==> src/rtl/fib_seq_buffer_pkg.sv <==
// Shared types and constants for the Fibonacci term buffer.
package fib_pkg;
  localparam int FIB_W = 6;

  typedef enum logic {
    CAPTURE = 1'b0,
    HOLD    = 1'b1
  } fib_buf_state_t;
endpackage

==> src/rtl/fib_seq_buffer_if.sv <==
// Term stream in, FWFT head out; the buffer is the slave on both sides.
interface fib_seq_buffer_if #(
  parameter int WIDTH = 6
);
  logic             in_valid;
  logic [WIDTH-1:0] in_data;
  logic             in_ready;
  logic             out_valid;
  logic [WIDTH-1:0] out_data;
  logic             out_ready;

  modport slave (
    input  in_valid, in_data, out_ready,
    output in_ready, out_valid, out_data
  );

  modport master (
    output in_valid, in_data, out_ready,
    input  in_ready, out_valid, out_data
  );
endinterface

==> src/rtl/fib_seq_buffer_fifo.sv <==
// First-word-fall-through FIFO; the caller gates push/pop against full/empty.
module fib_fifo #(
  parameter int WIDTH = 6,
  parameter int DEPTH = 8,
  localparam int AW = $clog2(DEPTH),
  localparam int CW = AW + 1
) (
  input  logic             i_clk,
  input  logic             i_clr,
  input  logic             i_push,
  input  logic             i_pop,
  input  logic [WIDTH-1:0] i_data,
  output logic [WIDTH-1:0] o_data,
  output logic [CW-1:0]    o_count
);
  logic [WIDTH-1:0] r_mem [DEPTH];
  logic [AW-1:0]    r_wr_ptr;
  logic [AW-1:0]    r_rd_ptr;
  logic [CW-1:0]    r_count;

  always_ff @(posedge i_clk) begin
    if (i_clr) begin
      r_wr_ptr <= '0;
      r_rd_ptr <= '0;
      r_count  <= '0;
    end else begin
      if (i_push) r_wr_ptr <= r_wr_ptr + AW'(1);
      if (i_pop)  r_rd_ptr <= r_rd_ptr + AW'(1);
      case ({i_push, i_pop})
        2'b10:   r_count <= r_count + CW'(1);
        2'b01:   r_count <= r_count - CW'(1);
        default: r_count <= r_count;
      endcase
    end
  end

  // Storage is not reset; an empty FIFO masks the head to zero instead.
  always_ff @(posedge i_clk) begin
    if (i_push && !i_clr) r_mem[r_wr_ptr] <= i_data;
  end

  assign o_data  = (r_count != '0) ? r_mem[r_rd_ptr] : '0;
  assign o_count = r_count;
endmodule

==> src/rtl/fib_seq_buffer.sv <==
// Buffers generator terms, flags 6-bit wrap-around and optionally freezes capture on it.
module fib_seq_buffer
  import fib_pkg::*;
#(
  parameter int WIDTH        = FIB_W,
  parameter int DEPTH        = 8,
  parameter bit STOP_ON_WRAP = 1'b1,
  localparam int CW = $clog2(DEPTH) + 1
) (
  input  logic            i_clk,
  input  logic            i_rst,
  input  logic            i_clear,
  fib_seq_buffer_if.slave bus,
  output logic [CW-1:0]   o_count,
  output logic            o_wrap,
  output logic [7:0]      o_term_idx,
  output logic            o_state
);
  fib_buf_state_t   r_state;
  fib_buf_state_t   w_state_nxt;
  logic             r_wrap;
  logic             r_prev_valid;
  logic [WIDTH-1:0] r_prev;
  logic [7:0]       r_term_idx;
  logic [CW-1:0]    w_count;
  logic             w_srst;
  logic             w_in_ready;
  logic             w_out_valid;
  logic             w_push;
  logic             w_pop;
  logic             w_is_wrap;

  assign w_srst      = i_rst | i_clear;
  assign w_in_ready  = (r_state == CAPTURE) && (w_count != CW'(DEPTH));
  assign w_out_valid = (w_count != '0);
  assign w_push      = bus.in_valid && w_in_ready;
  assign w_pop       = w_out_valid && bus.out_ready;
  assign w_is_wrap   = r_prev_valid && (bus.in_data < r_prev);

  fib_fifo #(.WIDTH(WIDTH), .DEPTH(DEPTH)) u_fifo (
    .i_clk   (i_clk),
    .i_clr   (w_srst),
    .i_push  (w_push),
    .i_pop   (w_pop),
    .i_data  (bus.in_data),
    .o_data  (bus.out_data),
    .o_count (w_count)
  );

  always_ff @(posedge i_clk) begin
    if (w_srst) begin
      r_wrap       <= 1'b0;
      r_prev_valid <= 1'b0;
      r_prev       <= '0;
      r_term_idx   <= '0;
    end else if (w_push) begin
      if (w_is_wrap) r_wrap <= 1'b1;
      r_prev       <= bus.in_data;
      r_prev_valid <= 1'b1;
      if (r_term_idx != 8'hFF) r_term_idx <= r_term_idx + 8'd1;
    end
  end

  always_ff @(posedge i_clk) begin
    if (w_srst) r_state <= CAPTURE;
    else        r_state <= w_state_nxt;
  end

  // HOLD is absorbing; only reset or clear brings capture back.
  always_comb begin
    w_state_nxt = r_state;
    if (STOP_ON_WRAP && (r_state == CAPTURE) && w_push && w_is_wrap)
      w_state_nxt = HOLD;
  end

  assign bus.in_ready  = w_in_ready;
  assign bus.out_valid = w_out_valid;
  assign o_count       = w_count;
  assign o_wrap        = r_wrap;
  assign o_term_idx    = r_term_idx;
  assign o_state       = r_state;
endmodule
==> src/flat_wrapper.sv <==
// flat-port wrapper written by rule: the top's interface ports become plain ports
module fib_seq_buffer_flat import fib_pkg::*;
#(
  parameter int WIDTH        = FIB_W,
  parameter int DEPTH        = 8,
  parameter bit STOP_ON_WRAP = 1'b1,
  localparam int CW = $clog2(DEPTH) + 1
)
  (i_clk, i_rst, i_clear, o_count, o_wrap, o_term_idx, o_state, bus_in_valid, bus_in_data, bus_out_ready, bus_in_ready, bus_out_valid, bus_out_data);
  fib_seq_buffer_if #(.WIDTH(WIDTH)) bus_i ();
  input  logic i_clk;
  input  logic i_rst;
  input  logic i_clear;
  output logic [CW-1:0] o_count;
  output logic o_wrap;
  output logic [7:0] o_term_idx;
  output logic o_state;
  input wire logic [$bits(bus_i.in_valid)-1:0] bus_in_valid;
  input wire logic [$bits(bus_i.in_data)-1:0] bus_in_data;
  input wire logic [$bits(bus_i.out_ready)-1:0] bus_out_ready;
  output wire logic [$bits(bus_i.in_ready)-1:0] bus_in_ready;
  output wire logic [$bits(bus_i.out_valid)-1:0] bus_out_valid;
  output wire logic [$bits(bus_i.out_data)-1:0] bus_out_data;
  assign bus_i.in_valid = bus_in_valid;
  assign bus_i.in_data = bus_in_data;
  assign bus_i.out_ready = bus_out_ready;
  assign bus_in_ready = bus_i.in_ready;
  assign bus_out_valid = bus_i.out_valid;
  assign bus_out_data = bus_i.out_data;
  fib_seq_buffer #(.WIDTH(WIDTH), .DEPTH(DEPTH), .STOP_ON_WRAP(STOP_ON_WRAP)) u_core (.i_clk(i_clk), .i_rst(i_rst), .i_clear(i_clear), .bus(bus_i), .o_count(o_count), .o_wrap(o_wrap), .o_term_idx(o_term_idx), .o_state(o_state));
endmodule
==> config.mk <==
export PLATFORM = asap7
export DESIGN_NAME = fib_seq_buffer_flat
export DESIGN_NICKNAME = d
export VERILOG_FILES = /design/src/rtl/fib_seq_buffer_pkg.sv /design/src/rtl/fib_seq_buffer_if.sv /design/src/rtl/fib_seq_buffer_fifo.sv /design/src/rtl/fib_seq_buffer.sv /design/src/flat_wrapper.sv
export SDC_FILE = /design/constraint.sdc
export NUM_CORES = 1
export LEC_CHECK = 0
export BUFFER_PORTS_ARGS = -buffer_cell BUFx4_ASAP7_75t_R
export CAP_MARGIN = 20
export CORE_MARGIN = 1
export CORE_UTILIZATION = 30
export CORNER = TC
export DETAILED_ROUTE_END_ITERATION = 12
export GPL_ROUTABILITY_DRIVEN = 1
export MAX_ROUTING_LAYER = M5
export PLACE_DENSITY_LB_ADDON = 0.3
export SLEW_MARGIN = 20
export SYNTH_ARGS = -nofsm -noshare
export SYNTH_HDL_FRONTEND = slang
export SYNTH_SLANG_ARGS = --single-unit
==> constraint.sdc <==
# times in ps, capacitances in fF
create_clock -name i_clk -period 300 [get_ports i_clk]
set_clock_uncertainty 5 [all_clocks]
set_input_delay 15 -clock i_clk [delete_from_list [all_inputs] [get_ports i_clk]]
set_output_delay 15 -clock i_clk [all_outputs]
set_load 0.5 [all_outputs]
# [Yosys cells after proc, flatten, opt, wreduce, memory -nomap -nowiden]
# Memory sizes are Yosys's and may differ from the RTL's. A register that Yosys moved wholly into a read port is not among the register bits.
# Cells that the tools add are included.
[classes] n_mux=6 magnitude_cmp=1 n_addsub=5 n_eq_ne=4 bitwise_logic=2 n_reduce_logical=12
[ops] op="$add 8x1->8 const B" n=1
[ops] op="$ne 8x8->1 const B" n=1
[ops] op="$pmux 4 s2" n=1
[ops] op="$logic_and 1x1->1" n=7
[ops] op="$add 3x1->3 const B" n=2
[ops] op="$lt 6x6->1" n=1
[ops] op="$mux 3" n=2
[ops] op="$mux 6" n=1
[ops] op="$add 4x1->4 const B" n=1
[ops] op="$ne 4x4->1 const B" n=1
[ops] op="$reduce_and 2->1" n=2
[ops] op="$reduce_bool 4->1" n=1
[ops] op="$sub 4x1->4 const B" n=1
[ops] op="$eq 2x1->1 const B" n=1
[ops] op="$eq 2x2->1 const B" n=1
[ops] op="$mux 1" n=2
[ops] op="$reduce_bool 2->1" n=1
[ops] op="$logic_not 1->1" n=1
[ops] op="$not 1->1" n=1
[ops] op="$or 1x1->1" n=1
[totals] mem_count=1 inputBits=11 mem_bits_rw=48 word_cells=39 ff_bits=27
[memory_table] name="u_core.u_fifo.r_mem" depth=8 word_bits=6 rd=1 rd_clocked_by_memory_dff=1 wr=1 line="fib_seq_buffer_fifo.sv:16" rtl="logic [WIDTH-1:0] r_mem [DEPTH];"

# [Longest topological paths before layout]
[depth] depth_word=6 mapped_depth=8 ltp_nobuf=8

# [Modules after synthesis]
# A second synthesis with hierarchy kept.
[hier_totals] cells_unflattened=400 area_unflattened_um2=53.611
[by_module_without_submodules] mod="fib_fifo" area_per_inst_um2=41.436 n_inst=1 cells_each=306 seq_area_each_um2=17.788
[by_module_without_submodules] mod="fib_seq_buffer" area_per_inst_um2=12.174 n_inst=1 cells_each=94 seq_area_each_um2=4.666

# [Worst setup path before layout]
# Ideal clock, no wire load.
[synth_timing] path_kind="register to register" startpoint="reg u_core.u_fifo.r_count[2], in the netlist u_core.u_fifo.o_count[2]" endpoint="reg u_core.u_fifo.r_count[2], in the netlist u_core.u_fifo.o_count[2]" required_time_ps=273.8 path_slack_ps=4.1 path_buffers=0 setup_time_ps=21.2 t_arrival_ps=269.7 path_stages_with_launch=9 synth_period_minus_slack_ps=295.9 path_cell_list="DFFHQNx1 NAND3x2 OA21x2 NOR2x1 FAx1 INVx1 AND3x1 OR3x1 AOI21x1"
[synth_between] elab_chain_len=5
[synth_lines] element="start: declaration" line="fib_seq_buffer_fifo.sv:19" rtl="logic [CW-1:0] r_count;"
[synth_lines] element="start signal: assignment" line="fib_seq_buffer_fifo.sv:30" rtl="2'b10: r_count <= r_count + CW'(1);"
[synth_lines] element="start signal: assignment" line="fib_seq_buffer_fifo.sv:31" rtl="2'b01: r_count <= r_count - CW'(1);"
[synth_lines] element="start signal: assignment" line="fib_seq_buffer_fifo.sv:32" rtl="default: r_count <= r_count;"
[synth_lines] element="$ne 4x4->1" line="fib_seq_buffer.sv:34" rtl="assign w_in_ready = (r_state == CAPTURE) && (w_count != CW'(DEPTH));"
[synth_lines] element="$logic_and 1x1->1" line="fib_seq_buffer.sv:34"
[synth_lines] element="$logic_and 1x1->1" line="fib_seq_buffer.sv:36" rtl="assign w_push = bus.in_valid && w_in_ready;"
[synth_lines] element="$eq 2x1->1 / $eq 2x2->1 (equally long branches)" line="fib_seq_buffer_fifo.sv:29" rtl="case ({i_push, i_pop})"
[synth_lines] element="$pmux 4 s2 / $reduce_bool 2->1 (equally long branches)"
# Several ways; a longest one is shown, not always the timed one.
# A chain may end at the register's enable or synchronous reset.

==> flow_metrics.tcl <==
set metrics [dict create \
    period_minus_slack_ps 315.6 \
    vias 3584 \
    place_area_sq_um 58.87 \
    relSlewSlack 0.6949 \
    die_w_um 15.41 \
    worstSetupEndpointType "output pin" \
    ys_async_sr_fraction 0 \
    rsz0062_at_grt "yes" \
    clk-insertion-delay-late_ps 63 \
    ant_nets 0 \
    cap_violations 0 \
    synth_area_per_cell_sq_um 0.1306 \
    grt_usage 0.06880 \
    finalMaxSlewViolations 0 \
    setup_ws_ps -15.62 \
    cts_buffer_depth 2 \
    start_util 0.3056 \
    wl_m3_um 450 \
    synthCells 413 \
    tns_ps -79.86 \
    finalInstanceArea_sq_um 61.80 \
    synthesis.area_sq_um 53.93 \
    wire_per_inst_um 1.791 \
    r2r-end "u_core.o_term_idx[6]" \
    highest_layer "M5" \
    clkTransAtPathRegs_ps 23 \
    clkSinkCount 77 \
    r2r_slack_ps 15 \
    yosysWarnings 1 \
    status "finished, violations left" \
    ys_types 28 \
    reg2reg_depth 6 \
    synthesis.nets 425 \
    cts_tree "done" \
    place.gp.congestion 0.5656 \
    reg2reg_from "u_core.u_fifo.o_count[0]" \
    synth_top_flop_cell "DFFHQNx1" \
    peakVddDrop_v 0.002384 \
    finalCritPeriodShare 1.052 \
    wl_m4_um 52 \
    drc 0 \
    overflow 0 \
    max_clock_freq_mhz 3168 \
    first_pass_iters 4 \
    synth_seq_cells 77 \
    cts_root_buffer "BUFx4" \
    violations "negative setup slack" \
    die_y_um 15.41 \
    via_per_inst 6.400 \
    hpwl_um 702.1 \
    critPathArrivalTime_ps 296 \
    crit_fanout 8 \
    layout-drive-gt1-share 0.3788 \
    h-tree-depth 3 \
    hold_viol 0 \
    fin_cells 560 \
    num_rows 49 \
    routedLengthm2_um 478 \
    place_inst 531 \
    hp-class "in2reg" \
    grt_pass1_wl_um 1609 \
    fin_nets 469 \
    fillers 812 \
    n_antenna_cell 0 \
    grt_start_max_net_pins 24 \
    required_ps 280 \
    utilization 0.3502 \
    start_kind "flop" \
    crit_type "reg2out" \
    worst_pin_slew_ps 97.62 \
    p_per_area_mw_per_mm2 10350 \
    grt_pass1_vias 3316 \
    critPathCapture "bus_out_data[0]" \
    setup-violations-final 6 \
    numCtsBuffers 9 \
    die_area_sq_um 237.4 \
    ys_seq_area_frac 0.4163 \
    core_sq_um 176.5 \
    ios 33 \
    area_delta_synth_final_pct 14.60 \
    routed_wl_um 1003 \
    drt_iter0_markers 40 \
    leakagePower_uw 0.06006 \
    io_buffers 32 \
]
## per-stage QoR
stage	hold slack, ps	power (uW)	worst slack [ps]
finish	3.409	639.7	-15.62
global route	0.3229	659.4	-27.07
CTS	1.385	643.2	-18.31
detailed placement	50.34	455.6	16.99
global placement	48.81	454.9	21.91
floorplan	20.84	435.0	4.089
## worst min path at each step
stage | start | endpoint | slack, ps | cells past startpoint
detailed placement | u_core.r_prev_valid | u_core.r_prev_valid | 50 | 1
finish | bus_in_data[0] | u_core.u_fifo.r_mem[4][0] | 3 | 3
floorplan | bus_in_data[5] | u_core.u_fifo.r_mem[7][5] | 21 | 1
global route | bus_in_data[1] | u_core.u_fifo.r_mem[4][1] | 0.3 | 3
CTS | bus_in_data[0] | u_core.u_fifo.r_mem[4][0] | 1 | 3
global placement | u_core.r_prev_valid | u_core.r_prev_valid | 49 | 1
## layout by cell type (no fill, tap or decap), types with 2 or more instances in the layout
cell       n
OR3x1     19
AND5x2     4
OR4x1      4
BUFx3     16
NAND2x1   61
AND3x1    12
BUFx4     35
OA211x2   34
XOR2x2     2
BUFx4f     8
NOR2x1    25
OR2x2      4
AO22x1     2
OAI21x1    6
INVx1     47
OR5x1      5
BUFx6f     4
AOI21x1    3
XNOR2x2    7
AND2x2    10
DFFHQNx1  76
OA21x2    31
AO21x1    24
BUFx2     14
## sequential cells by signal, indices dropped and copies added, names as in the netlist, named ones only
register / cells
u_core.r_prev_valid: 1
u_core.r_prev: 6
u_core.o_state: 1
u_core.o_term_idx: 8
u_core.u_fifo.r_wr_ptr: 3
u_core.u_fifo.r_mem: 48
u_core.u_fifo.o_count: 4
u_core.u_fifo.r_rd_ptr: 3
## power by group
part           internal [uW]  switching, uW  total (uW)
clock network           92.8           99.8         193
registers                331           15.1         346
logic                   58.4           42.7         101
total                    482            158         640
## cells by family after synthesis
logic type	after synthesis	share of synthesized area
compound gates	102	0.2014
xor+xnor	9	0.02676
fa+ha+maj	2	0.006218
simple gates	146	0.2598
flops	77	0.4163
buf+inv	77	0.08948
## synth_stat cells, drive strengths merged, types with 2 or more instances
cell type | instances | share of area
DFFHQN | 77 | 0.42
NAND2 | 61 | 0.099
INV | 48 | 0.039
OA211 | 34 | 0.074
OA21 | 31 | 0.059
BUF | 29 | 0.051
NOR2 | 25 | 0.041
AO21 | 24 | 0.039
OR3 | 19 | 0.031
AND3 | 12 | 0.019
AND2 | 10 | 0.016
XNOR2 | 7 | 0.021
OAI21 | 6 | 0.013
OR5 | 5 | 0.011
AND5 | 4 | 0.022
OR2 | 4 | 0.0065
OR4 | 4 | 0.0076
AOI21 | 3 | 0.0065
AO22 | 2 | 0.0049
XOR2 | 2 | 0.0059
## per-layer routing
metal	global-route usage	vias to the layer above
M1	-	1462
M2	0.1315	1958
M3	0.09386	141
M4	0.01565	23
M5	0.01881	0
M6	-	0
M7	-	-
## timing repair
item / 4_1_cts / 5_1_grt
endpoints found under the setup margin: 6 / 6
resized for setup: 13 / 5
hold endpoints to repair: 54 / 0
gates cloned: 1 / 2
pin swaps: 0 / 5
hold buffers: 10 / 0
setup buffers: 0 / 0
## final cells by class
type,count,area (sq um),area share
clock buffers,16,1.648,0.02666
inverters,48,2.114,0.03421
flip-flops and latches,77,22.47,0.3635
well taps,98,2.858,0.04624
repair buffers,62,6.065,0.09814
multi-input cells,259,26.65,0.4312
## worst max-delay path, cell delays in order, from the launching register on
cell and delay (ps):
DFFHQNx2 80, BUFx6f 31, NAND2x1 10, OA211x2 37, OR3x1 34, AND3x1 21, BUFx4f 17
Note: power is estimated with default switching activity, not from simulation.
